<file path="config.mk">
export PLATFORM = ihp-sg13g2
export DESIGN_NAME = sdr_scl_sequencer
export DESIGN_NICKNAME = d
export VERILOG_FILES = /design/src/rtl/sdr_scl_sequencer.sv
export SDC_FILE = /design/constraint.sdc
export NUM_CORES = 1
export LEC_CHECK = 0
export ABC_CLOCK_PERIOD_IN_PS = 1400
export BUFFER_PORTS_ARGS = -buffer_cell sg13g2_buf_2
export CAP_MARGIN = 0
export CORE_UTILIZATION = 54
export CTS_CLUSTER_DIAMETER = 50
export DETAILED_ROUTE_END_ITERATION = 7
export HOLD_SLACK_MARGIN = 0.06
export PLACE_DENSITY = 0.89
export SLEW_MARGIN = 20
export SYNTH_ARGS = -nofsm -noshare
export SYNTH_HDL_FRONTEND = slang
export SYNTH_SLANG_ARGS = --single-unit
</file>
<file path="constraint.sdc">
create_clock -name i_sdr_ctrl_clk -period 1.4 [get_ports i_sdr_ctrl_clk]
set_input_delay 0.14 -clock i_sdr_ctrl_clk [delete_from_list [all_inputs] [get_ports i_sdr_ctrl_clk]]
set_output_delay 0.14 -clock i_sdr_ctrl_clk [all_outputs]
set_load 0.02 [all_outputs]
</file>
<file path="src/rtl/sdr_scl_sequencer.sv">
// Frame sequencer for the SDR SCL generator: START, 9-bit frames, OD/PP switching, stall, SCL park.
// Optional stall watchdog is built when SDR_SCL_SEQ_STALL_TIMEOUT_EN is defined.
`timescale 1ns/1ps
module sdr_scl_sequencer #(
    parameter int BYTE_CNT_W    = 4,
    parameter int STALL_TIMEOUT = 255
) (
    input  logic                  i_sdr_ctrl_clk,
    input  logic                  i_sdr_ctrl_rst_n,
    input  logic                  i_seq_start,
    input  logic [BYTE_CNT_W-1:0] i_seq_num_bytes,
    input  logic                  i_seq_od_header,
    input  logic                  i_seq_stall_req,
    input  logic                  i_scl_pos_edge,
    input  logic                  i_scl_neg_edge,
    output logic                  o_scl_gen_pp_od,
    output logic                  o_scl_gen_stall,
    output logic                  o_scl_idle,
    output logic                  o_timer_cas,
    output logic                  o_seq_busy,
    output logic [3:0]            o_seq_bit_cnt,
    output logic [BYTE_CNT_W-1:0] o_seq_byte_cnt,
    output logic                  o_seq_sample,
    output logic                  o_seq_done,
    output logic                  o_seq_abort
);

    typedef enum logic [2:0] {
        S_IDLE,
        S_START,
        S_FRAME,
        S_SWITCH,
        S_STOP
    } state_t;

    localparam logic [BYTE_CNT_W-1:0] BYTE_ONE = 1;

    state_t                state_q, state_d;
    logic [BYTE_CNT_W-1:0] num_bytes_q, num_bytes_d;
    logic [BYTE_CNT_W-1:0] byte_cnt_q, byte_cnt_d;
    logic [3:0]            bit_cnt_q, bit_cnt_d;
    logic                  od_header_q, od_header_d;
    logic                  pp_od_q, pp_od_d;
    logic                  stall_q, stall_d;
    logic                  idle_q, idle_d;
    logic                  cas_q, cas_d;
    logic                  busy_q, busy_d;
    logic                  sample_q, sample_d;
    logic                  done_q, done_d;
    logic                  in_frame;

`ifdef SDR_SCL_SEQ_STALL_TIMEOUT_EN
    localparam int              SC_W   = $clog2(STALL_TIMEOUT + 1);
    localparam logic [SC_W-1:0] SC_ONE = 1;
    localparam logic [SC_W-1:0] SC_MAX = SC_W'(STALL_TIMEOUT);

    logic [SC_W-1:0] stall_cnt_q, stall_cnt_d;
    logic            abort_q, abort_d;
`endif

    always_comb begin
        state_d     = state_q;
        num_bytes_d = num_bytes_q;
        byte_cnt_d  = byte_cnt_q;
        bit_cnt_d   = bit_cnt_q;
        od_header_d = od_header_q;
        pp_od_d     = pp_od_q;
        idle_d      = idle_q;
        busy_d      = busy_q;
        cas_d       = 1'b0;
        sample_d    = 1'b0;
        done_d      = 1'b0;
        in_frame    = (state_q == S_FRAME) || (state_q == S_SWITCH);
        stall_d     = i_seq_stall_req && in_frame;

        case (state_q)
            S_IDLE: begin
                idle_d  = 1'b1;
                pp_od_d = 1'b0;
                if (i_seq_start && (i_seq_num_bytes != '0)) begin
                    num_bytes_d = i_seq_num_bytes;
                    od_header_d = i_seq_od_header;
                    busy_d      = 1'b1;
                    cas_d       = 1'b1;
                    bit_cnt_d   = 4'd0;
                    byte_cnt_d  = '0;
                    state_d     = S_START;
                end
            end
            S_START: begin
                if (i_scl_neg_edge) begin
                    idle_d  = 1'b0;
                    pp_od_d = !od_header_q;
                    state_d = S_FRAME;
                end
            end
            S_FRAME: begin
                if (i_scl_pos_edge) begin
                    if (bit_cnt_q != 4'd8) begin
                        bit_cnt_d = bit_cnt_q + 4'd1;
                        sample_d  = 1'b1;
                    end else if (byte_cnt_q == (num_bytes_q - BYTE_ONE)) begin
                        // Park SCL before the generator can issue another falling edge
                        bit_cnt_d = 4'd0;
                        idle_d    = 1'b1;
                        state_d   = S_STOP;
                    end else begin
                        bit_cnt_d  = 4'd0;
                        byte_cnt_d = byte_cnt_q + BYTE_ONE;
                        state_d    = S_SWITCH;
                    end
                end
            end
            S_SWITCH: begin
                // Mode changes only once SCL has gone low
                if (i_scl_neg_edge) begin
                    pp_od_d = 1'b1;
                    state_d = S_FRAME;
                end
            end
            S_STOP: begin
                done_d  = 1'b1;
                busy_d  = 1'b0;
                pp_od_d = 1'b0;
                state_d = S_IDLE;
            end
            default: begin
                state_d = S_IDLE;
            end
        endcase

`ifdef SDR_SCL_SEQ_STALL_TIMEOUT_EN
        abort_d     = 1'b0;
        stall_cnt_d = stall_q ? (stall_cnt_q + SC_ONE) : '0;
        if (stall_q && ((stall_cnt_q + SC_ONE) == SC_MAX)) begin
            abort_d     = 1'b1;
            stall_d     = 1'b0;
            stall_cnt_d = '0;
            idle_d      = 1'b1;
            busy_d      = 1'b0;
            pp_od_d     = 1'b0;
            sample_d    = 1'b0;
            state_d     = S_IDLE;
        end
`endif
    end

    always_ff @(posedge i_sdr_ctrl_clk or negedge i_sdr_ctrl_rst_n) begin
        if (!i_sdr_ctrl_rst_n) begin
            state_q     <= S_IDLE;
            num_bytes_q <= '0;
            byte_cnt_q  <= '0;
            bit_cnt_q   <= 4'd0;
            od_header_q <= 1'b0;
            pp_od_q     <= 1'b0;
            stall_q     <= 1'b0;
            idle_q      <= 1'b1;
            cas_q       <= 1'b0;
            busy_q      <= 1'b0;
            sample_q    <= 1'b0;
            done_q      <= 1'b0;
`ifdef SDR_SCL_SEQ_STALL_TIMEOUT_EN
            stall_cnt_q <= '0;
            abort_q     <= 1'b0;
`endif
        end else begin
            state_q     <= state_d;
            num_bytes_q <= num_bytes_d;
            byte_cnt_q  <= byte_cnt_d;
            bit_cnt_q   <= bit_cnt_d;
            od_header_q <= od_header_d;
            pp_od_q     <= pp_od_d;
            stall_q     <= stall_d;
            idle_q      <= idle_d;
            cas_q       <= cas_d;
            busy_q      <= busy_d;
            sample_q    <= sample_d;
            done_q      <= done_d;
`ifdef SDR_SCL_SEQ_STALL_TIMEOUT_EN
            stall_cnt_q <= stall_cnt_d;
            abort_q     <= abort_d;
`endif
        end
    end

    assign o_scl_gen_pp_od = pp_od_q;
    assign o_scl_gen_stall = stall_q;
    assign o_scl_idle      = idle_q;
    assign o_timer_cas     = cas_q;
    assign o_seq_busy      = busy_q;
    assign o_seq_bit_cnt   = bit_cnt_q;
    assign o_seq_byte_cnt  = byte_cnt_q;
    assign o_seq_sample    = sample_q;
    assign o_seq_done      = done_q;
`ifdef SDR_SCL_SEQ_STALL_TIMEOUT_EN
    assign o_seq_abort     = abort_q;
`else
    assign o_seq_abort     = 1'b0;
`endif

endmodule

</file>
==> results.cfg, run 1 <==
[global_route]
grt_usage = 0.06078
antenna_found_initial = 0
grt_pass1_vias = 1000
overflow = 0
grt_pass1_wl_um = 6249
grt_max_degree = 9

[cts]
ctsResizeCount = 0
holdBufCountCts = 0
cts_sinks = 23
clock_path_buffers = 2
cts-root-buf = buf_2
path_clk_slew_ns = 0.06
cts_buffers = 5
post-cts-setup-buffers = 0
cts.htree.levels = 2
clock_latency_ns = 0.20
cts_tree = built

[floorplanning]
ioPinCount = 27
floorplan.initialDensity = 0.5663
die-area_mm2 = 0.009587
taps = 0
die-width_um = 97.92
core_area_mm2 = 0.003774
die_h_um = 97.92
num_rows = 16

[critical_path]
cp.arrival_ns = 1.33
worstSetupEndpointType = flip-flop
reg2regPathDepth = 7
r2r-end = o_scl_idle$_DFFE_PN1P_
crit_start = o_seq_byte_cnt[3]$_DFFE_PN0P_
timing.critical_path.to = o_scl_idle$_DFFE_PN1P_
r2r_setup_slack_ns = 0.15
criticalPathCategory = flip-flop to flip-flop
cp.required_ns = 1.48
crit-reg2reg-launch = o_seq_byte_cnt[3]$_DFFE_PN0P_
critPathLaunchType = flip-flop
crit_fanout = 6

[logic_synthesis]
synth_area_leaders = dfrbpq_1, o21ai_1, mux2_1
syn-num-nets = 137
synth_top_area_cell = dfrbpq_1
synthFlopType = dfrbpq_1
ys_warn_count = 1
synth_top_area_share = 0.5272
synth_seq_cells = 23
ys_types = 31
synthCells = 126
syn-cell-area_mm2 = 0.002137
synth_seq_area_share = 0.5272
syn-mean-instance-area_um2 = 16.96

[final_layout]
layout_common_cells = buf_2, dfrbpq_1, o21ai_1
nets = 175
area_delta_synth_final_pct = 14.26
fillCellCount = 208
num_antenna_cells = 0
final_common_cell = buf_2
drive_gt1_frac = 0.2515

[power_and_ir_drop]
power.density_mw_per_mm2 = 857.8
p_leak_uw = 0.09390
peakVddDrop_mv = 4.286

[sta]
finalClockSkew_ns = 0.01084
setup_slack_ns = 0.1519
max-slew-margin-rel = 0.9070
drv_fanout = 0
final_max_slew_viol_count = 0
hold_violations = 0
setup_tns_ns = 0
fin_crit_sh = 0.8915
timing.fmax_mhz = 801.2
tightest_slew_ns = 0.2332
rsz0062_at_grt = no
fin_crit_ns = 1.248
setup_viol = 0

[drt]
wl_per_cell_um = 24.21
viasPerCell = 6.448
first_pass_iters = 4
ant_nets = 0
drt_iter0_markers = 129
drcViolationCount = 0
vias = 1051
wl_um = 3947

[placed_design]
dpl.hpwl_um = 3115
pre_cts_ws_ns = 0.1723
port_buffers = 25
gp_congestion = 0.4966

[job]
cap_violations = 0

[status]
status = finished, final reports clean

[min_path]
hold_class = input port to flip-flop
logic make-up after synthesis:
family	count (synthesis)	synth area share
AO/OA/AOI/OAI	24	0.1077
XOR/XNOR	3	0.02037
buffers and inverters	12	0.04160
flip-flops	23	0.5272
multiplexers	5	0.04245
other	1	0.003396
AND/OR/NAND/NOR	58	0.2572
how the worst min path moves through the flow:
| stage | startpoint | to | slack (ns) | depth (start not counted) |
|---|---|---|---|---|
| 4_1_cts | i_seq_stall_req | o_scl_gen_stall$_DFF_PN0_ | 0.09 | 3 |
| 5_1_grt | i_seq_stall_req | o_scl_gen_stall$_DFF_PN0_ | 0.08 | 3 |
| 2_1_floorplan | i_seq_stall_req | o_scl_gen_stall$_DFF_PN0_ | 0.22 | 2 |
| 3_3_place_gp | o_scl_gen_pp_od$_DFFE_PN0P_ | o_scl_gen_pp_od$_DFFE_PN0P_ | 0.27 | 2 |
| 3_5_place_dp | o_scl_gen_pp_od$_DFFE_PN0P_ | o_scl_gen_pp_od$_DFFE_PN0P_ | 0.28 | 2 |
| 6_report | i_seq_stall_req | o_scl_gen_stall$_DFF_PN0_ | 0.09 | 3 |
cell type report:
class / instances / area, um2 / area share
clock buffers: 5 / 45.36 / 0.01857
clock inverters: 1 / 5.443 / 0.002229
inverters: 9 / 48.99 / 0.02006
multi-input cells: 90 / 914.5 / 0.3744
flip-flops and latches: 23 / 1129 / 0.4621
tie cells: 1 / 7.258 / 0.002972
repair buffers: 34 / 292.1 / 0.1196
per-layer routing:
layer / up-vias / routed length [um] / global-route usage
Metal5: - / 0 / 0
Metal4: 0 / 126 / 0
Metal3: 40 / 1678 / 0.08706
Metal2: 481 / 2142 / 0.1666
Metal1: 530 / - / -
worst max-delay path, cell delays in order (launching register included):
cell	delay [ns]
dfrbpq_1	0.23
xnor2_1	0.15
nor4_1	0.16
nand3b_1	0.14
nand2_2	0.10
buf_1	0.16
o21ai_1	0.13
o21ai_1	0.06
stage by stage:
stage               hold slack (ns)  std cells  power [uW]  cell area [um2]  utilization
floorplan                    0.2239        126        1686             2137            -
global placement             0.2702        157        1866             2390       0.6332
detailed placement           0.2830        157        1903             2390       0.6332
CTS                         0.09266        163        2097             2440       0.6466
global route                0.07548        163        2205             2442       0.6471
finish                      0.09333        163        2095             2442       0.6471
synth_stat cells, drive strengths merged (2+ instances only):
cell    instances
mux2            5
and2            3
inv             9
nand3           5
o21ai          11
nor2           14
dfrbpq         23
nor2b           2
nor3            8
or2             2
nor4            2
buf             3
a22oi           4
nand4           4
xor2            2
nand2          11
nand3b          2
a21oi           8
nand2b          3
power by group:
| group | internal [uW] | switching [uW] |
|---|---|---|
| sequential | 1140 | 134 |
| clock | 73.5 | 129 |
| combinational | 266 | 352 |
registers in the layout, indices dropped and copies added, names as in the netlist:
name and flops:
num_bytes_q 4, state_q 3, o_scl_gen_stall 1, o_timer_cas 1, o_seq_busy 1, od_header_q 1, o_seq_byte_cnt 4, o_scl_gen_pp_od 1
o_seq_done 1, o_seq_bit_cnt 4, o_scl_idle 1, o_seq_sample 1
No activity file was read; power rests on OpenSTA's default activity.
==> inputs of run 2 (changes only) <==
--- a/config.mk
+++ b/config.mk
@@ -13,6 +13,7 @@
 export DETAILED_ROUTE_END_ITERATION = 7
 export HOLD_SLACK_MARGIN = 0.06
 export PLACE_DENSITY = 0.89
+export SKIP_LAST_GASP = 1
 export SLEW_MARGIN = 20
 export SYNTH_ARGS = -nofsm -noshare
 export SYNTH_HDL_FRONTEND = slang
==> constraint.sdc (replaced) <==
create_clock -name i_sdr_ctrl_clk -period 1.4 [get_ports i_sdr_ctrl_clk]
set_input_delay 0.21 -clock i_sdr_ctrl_clk [delete_from_list [all_inputs] [get_ports i_sdr_ctrl_clk]]
set_output_delay 0.21 -clock i_sdr_ctrl_clk [all_outputs]
set_load 0.02 [all_outputs]
==> run 2 against run 1 <==
  * Die area stayed put
  * Flip-flop and latch count stayed put
  * Sequential share of layout area is 0.18 points lower
  * Routed wire length is 4.2% higher
  * Combinational power is 0.8% higher
  * Largest power group unchanged
  * Clock power is 5% higher
  * Final cell count is 0.61% higher
  * Count of clock-buffer cells in the layout stayed put
  * Critical path type unchanged
  * Critical endpoint is now o_seq_byte_cnt[1]$_DFFE_PN0P_
==> results.cfg, run 2 (synthesized netlist as in run 1, its figures left out) <==
[floorplanning]
core_area_mm2 = 0.003774
num_rows = 16
ioPinCount = 27
die_h_um = 97.92
floorplan.initialDensity = 0.5663
taps = 0
die-width_um = 97.92
die-area_mm2 = 0.009587

[cts]
post-cts-setup-buffers = 0
clock_latency_ns = 0.20
ctsResizeCount = 0
clock_path_buffers = 2
cts-root-buf = buf_2
cts_tree = built
cts_sinks = 23
cts.htree.levels = 2
path_clk_slew_ns = 0.06
holdBufCountCts = 0
cts_buffers = 5

[sta]
finalClockSkew_ns = 0.009766
setup_slack_ns = 0.1307
hold_violations = 0
timing.fmax_mhz = 787.8
drv_fanout = 0
tightest_slew_ns = 0.2292
fin_crit_ns = 1.269
final_max_slew_viol_count = 0
fin_crit_sh = 0.9066
rsz0062_at_grt = no
max-slew-margin-rel = 0.9086
setup_viol = 0
setup_tns_ns = 0

[drt]
wl_per_cell_um = 25.08
wl_metal3_um = 1532
drt_iter0_markers = 109
first_pass_iters = 4
drt-metal2-wl_um = 2331
drcViolationCount = 0
wl_metal4_um = 249
viasPerCell = 6.360
vias = 1043
ant_nets = 0
wl_um = 4113

[power_and_ir_drop]
peakVddDrop_mv = 5.280
p_total_uw = 2105
power.density_mw_per_mm2 = 859.9
p_leak_uw = 0.09515

[placed_design]
gp_congestion = 0.4961
place_area_mm2 = 0.002397
placed_cells = 158
pre_cts_ws_ns = 0.1573
dpl.hpwl_um = 3177
port_buffers = 25

[min_path]
whs_path_depth = 3
hold_start = i_seq_stall_req
hold_class = input port to flip-flop
min_to = o_scl_gen_stall$_DFF_PN0_

[status]
status = finished, final reports clean

[final_layout]
nets = 176
stdcell_count = 164
drive_gt1_frac = 0.2439
final_common_cell = buf_2
layout_common_cells = buf_2, dfrbpq_1, o21ai_1
num_antenna_cells = 0
area_delta_synth_final_pct = 14.52
finalInstanceArea_mm2 = 0.002448

[critical_path]
cp_top_family = simple AND/OR/NAND/NOR gates
r2r_setup_slack_ns = 0.13
r2r-end = o_seq_byte_cnt[1]$_DFFE_PN0P_
critPathLaunchType = flip-flop
criticalPathCategory = flip-flop to flip-flop
reg2regPathDepth = 7
cp.required_ns = 1.48
worstSetupEndpointType = flip-flop
path_cells = xor2_1 > nand3b_1 > o21ai_1 > nand2_2 > buf_1 > a21oi_1 > nand2b_1
crit_fanout = 8
crit-reg2reg-launch = o_seq_byte_cnt[1]$_DFFE_PN0P_
cp_slowest_stage_delay_ns = 0.29
cp.arrival_ns = 1.35
crit_slowest_cell = dfrbpq_1
crit_buf_inv = 1

[job]
cap_violations = 0

[global_route]
grt_max_degree = 9
antenna_found_initial = 0
grt_pass1_vias = 988
grt_pass1_wl_um = 6559
overflow = 0
grt_usage = 0.06481
## run 2: cell types whose count changed in the layout (fill, tap and decap cells not counted), sizes merged
cell | previous run | this run
buf | 39 | 40
## run 2: worst max-delay path by stage
| stage | startpoint | endpoint | cells after the start |
|---|---|---|---|
| 6_report | o_seq_byte_cnt[1]$_DFFE_PN0P_ | o_seq_byte_cnt[1]$_DFFE_PN0P_ | 7 |
| 5_1_grt | o_seq_byte_cnt[1]$_DFFE_PN0P_ | o_seq_byte_cnt[1]$_DFFE_PN0P_ | 7 |
| 4_1_cts | o_seq_byte_cnt[1]$_DFFE_PN0P_ | o_seq_byte_cnt[1]$_DFFE_PN0P_ | 7 |
| 3_5_place_dp | o_seq_byte_cnt[1]$_DFFE_PN0P_ | o_seq_byte_cnt[1]$_DFFE_PN0P_ | 7 |
| 3_3_place_gp | i_seq_num_bytes[0] | num_bytes_q[0]$_DFFE_PN0P_ | 6 |
| 2_1_floorplan | o_seq_byte_cnt[3]$_DFFE_PN0P_ | o_seq_byte_cnt[2]$_DFFE_PN0P_ | 6 |
## run 2: area by class of cell
class                           instances  area, um2
Fill cell                             198       1326
Sequential cell                        23       1127
Multi-Input combinational cell         90      914.5
Timing Repair Buffer                   35      299.4
Inverter                                9      48.99
Clock buffer                            5      45.36
Tie cell                                1      7.258
Clock inverter                          1      5.443
## run 2: tightest hold or removal path: cells and delay by family
family,cells,cell delay [ns]
simple gates,1,0.03
buf+inv,2,0.09
## run 2: power breakdown
part / switching, uW / total (uW) / internal [uW]
sequential: 131 / 1270 / 1140
combinational: 357 / 623 / 266
clock: 139 / 213 / 73.8
total: 627 / 2100 / 1480
## run 2: routing by layer
layer,up-vias,track usage,share of wire
Metal5,-,0,0
Metal4,0,0.002095,0.061
Metal3,56,0.08434,0.37
Metal2,455,0.1870,0.57
Metal1,532,-,-
## run 2: through the flow
stage	hold slack, ns	utilization
2_1_floorplan	0.2935	-
3_3_place_gp	0.2702	0.6351
3_5_place_dp	0.2777	0.6351
4_1_cts	0.1532	0.6486
5_1_grt	0.1296	0.6486
6_report	0.1579	0.6486
==> inputs of run 3 (changes only) <==
--- a/config.mk
+++ b/config.mk
@@ -13,6 +13,7 @@
 export DETAILED_ROUTE_END_ITERATION = 7
 export HOLD_SLACK_MARGIN = 0.06
 export PLACE_DENSITY = 0.89
+export SETUP_SLACK_MARGIN = 0.2
 export SKIP_LAST_GASP = 1
 export SLEW_MARGIN = 20
 export SYNTH_ARGS = -nofsm -noshare
==> run 3 against run 2 <==
  * Worst hold slack worse by 0.00073 ns
  * Sequential power about the same
  * Critical path type unchanged
  * Critical endpoint unchanged
  * Sequential share of layout area down 0.99 points
  * Largest power group unchanged
  * Clock skew about the same
  * Global-route usage hardly changed
  * Power is 2.1% higher
==> results.cfg, run 3 (synthesized netlist as in run 1, its figures left out) <==
[critical_path]
worstSetupEndpointType = flip-flop
reg2regPathDepth = 7
criticalPathCategory = flip-flop to flip-flop
cp.required_ns = 1.48
crit_fanout = 7
r2r_setup_slack_ns = 0.22
cp.arrival_ns = 1.27
r2r-end = o_seq_byte_cnt[1]$_DFFE_PN0P_
crit-reg2reg-launch = o_seq_byte_cnt[3]$_DFFE_PN0P_
critPathLaunchType = flip-flop

[global_route]
grt_busiest_layer = Metal2
antenna_found_initial = 0
grt_pass1_wl_um = 6544
grt_usage = 0.06470
grt_max_degree = 9
grt.metal4_usage = 0.002095
overflow = 0
grt_pass1_vias = 990
metal3_usage = 0.08434
grt_use_metal2 = 0.1865

[sta]
holdWs_ns = 0.1571
max-slew-margin-rel = 0.9065
hold_violations = 0
finalClockSkew_ns = 0.009888
timing.fmax_mhz = 844.3
setup_viol = 0
tightest_slew_ns = 0.2343
final_max_slew_viol_count = 0
fin_crit_sh = 0.8460
setup_tns_ns = 0
fin_crit_ns = 1.184
rsz0062_at_grt = yes
drv_fanout = 0
setup_slack_ns = 0.2156

[final_layout]
layout_common_cells = buf_2, dfrbpq_1, buf_1
stdcell_count = 171
final_common_cell = buf_2
seq_area_mm2 = 0.001138
nets = 183
drive_gt1_frac = 0.2924
area_delta_synth_final_pct = 18.17
fillCellCount = 189
multi_input_area_um2 = 927.2
num_antenna_cells = 0
finalInstanceArea_mm2 = 0.002526

[min_path]
hold_start = i_seq_stall_req
min_to = o_scl_gen_stall$_DFF_PN0_
hold_class = input port to flip-flop
whs_path_depth = 3

[drt]
ant_nets = 0
vias = 1076
wl_um = 4162
wl_metal3_um = 1533
drt_iter0_markers = 140
wl_per_cell_um = 24.34
drt-metal2-wl_um = 2244
drcViolationCount = 0
viasPerCell = 6.292
wl_metal4_um = 385
first_pass_iters = 4

[placed_design]
place_area_mm2 = 0.002397
placed_cells = 158
dpl.hpwl_um = 3177
port_buffers = 25
pre_cts_ws_ns = 0.1573
gp_congestion = 0.4961

[floorplanning]
num_rows = 16
core_area_mm2 = 0.003774
ioPinCount = 27
floorplan.initialDensity = 0.5663
die_h_um = 97.92
die-width_um = 97.92
taps = 0
die-area_mm2 = 0.009587

[power_and_ir_drop]
p_leak_uw = 0.09140
peakVddDrop_mv = 4.541
power.density_mw_per_mm2 = 850.5

[cts]
cts_buffers = 5
path_clk_slew_ns = 0.07
cts_sinks = 23
cts.htree.levels = 2
clock_path_buffers = 2
cts-root-buf = buf_2
clock_latency_ns = 0.20
cts_tree = built

[job]
cap_violations = 0

[status]
status = finished, final reports clean
[run 3: cell types whose count changed in the layout (fill, tap and decap cells not counted)]
| cell | previous run | this run |
|---|---|---|
| and2_2 | 0 | 1 |
| buf_1 | 10 | 16 |
| nor4_2 | 0 | 1 |
| dfrbpq_1 | 23 | 17 |
| buf_2 | 30 | 31 |
| dfrbpq_2 | 0 | 6 |
| inv_1 | 10 | 9 |
| nor4_1 | 2 | 1 |
| and2_1 | 3 | 2 |
| inv_2 | 0 | 1 |
[run 3: worst max-delay path by stage]
stage                                             start                       endpoint  depth (start not counted)
final                     o_seq_byte_cnt[3]$_DFFE_PN0P_  o_seq_byte_cnt[1]$_DFFE_PN0P_                          7
after global routing      o_seq_byte_cnt[3]$_DFFE_PN0P_  o_seq_byte_cnt[1]$_DFFE_PN0P_                          7
after CTS                 o_seq_byte_cnt[3]$_DFFE_PN0P_  o_seq_byte_cnt[1]$_DFFE_PN0P_                          7
after detailed placement  o_seq_byte_cnt[1]$_DFFE_PN0P_  o_seq_byte_cnt[1]$_DFFE_PN0P_                          7
after global placement               i_seq_num_bytes[0]     num_bytes_q[0]$_DFFE_PN0P_                          6
after floorplan           o_seq_byte_cnt[3]$_DFFE_PN0P_  o_seq_byte_cnt[2]$_DFFE_PN0P_                          6
[run 3: timing repair]
item | CTS | global route
gates resized for setup | 2 | 8
hold buffers | 0 | 0
endpoints found under the setup margin | 4 | 12
pin swaps | 0 | 4
setup buffers | 0 | 7
[run 3: stage by stage]
step           utilization  total power, uW
4_1_cts             0.6495             2114
6_report            0.6692             2148
5_1_grt             0.6692             2274
2_1_floorplan            -             1686
3_5_place_dp        0.6351             1909
3_3_place_gp        0.6351             1866
[run 3: worst max-delay path, stage by stage (launching register included)]
cell	delay, ns
dfrbpq_2	0.23
xnor2_1	0.13
nor4_1	0.15
nand3b_1	0.12
nand2_2	0.10
buf_2	0.13
a21oi_1	0.11
nand2b_1	0.09
[run 3: final cells by class]
| type | count | area share |
|---|---|---|
| inverter | 9 | 0.02011 |
| tie | 1 | 0.002874 |
| multi-input combinational | 90 | 0.3671 |
| sequential | 23 | 0.4504 |
| timing repair buffer | 42 | 0.1394 |
| clock inverter | 1 | 0.002155 |
| clock buffer | 5 | 0.01796 |
[run 3: layer usage]
metal   share of wire  vias up
Metal1              -      546
Metal4          0.093        0
Metal5              0        -
Metal2           0.54      455
Metal3           0.37       75
[run 3: where the power goes]
part,internal (uW),switching [uW],total (uW)
combinational,286,367,653
clock,73.8,139,213
sequential,1150,133,1280
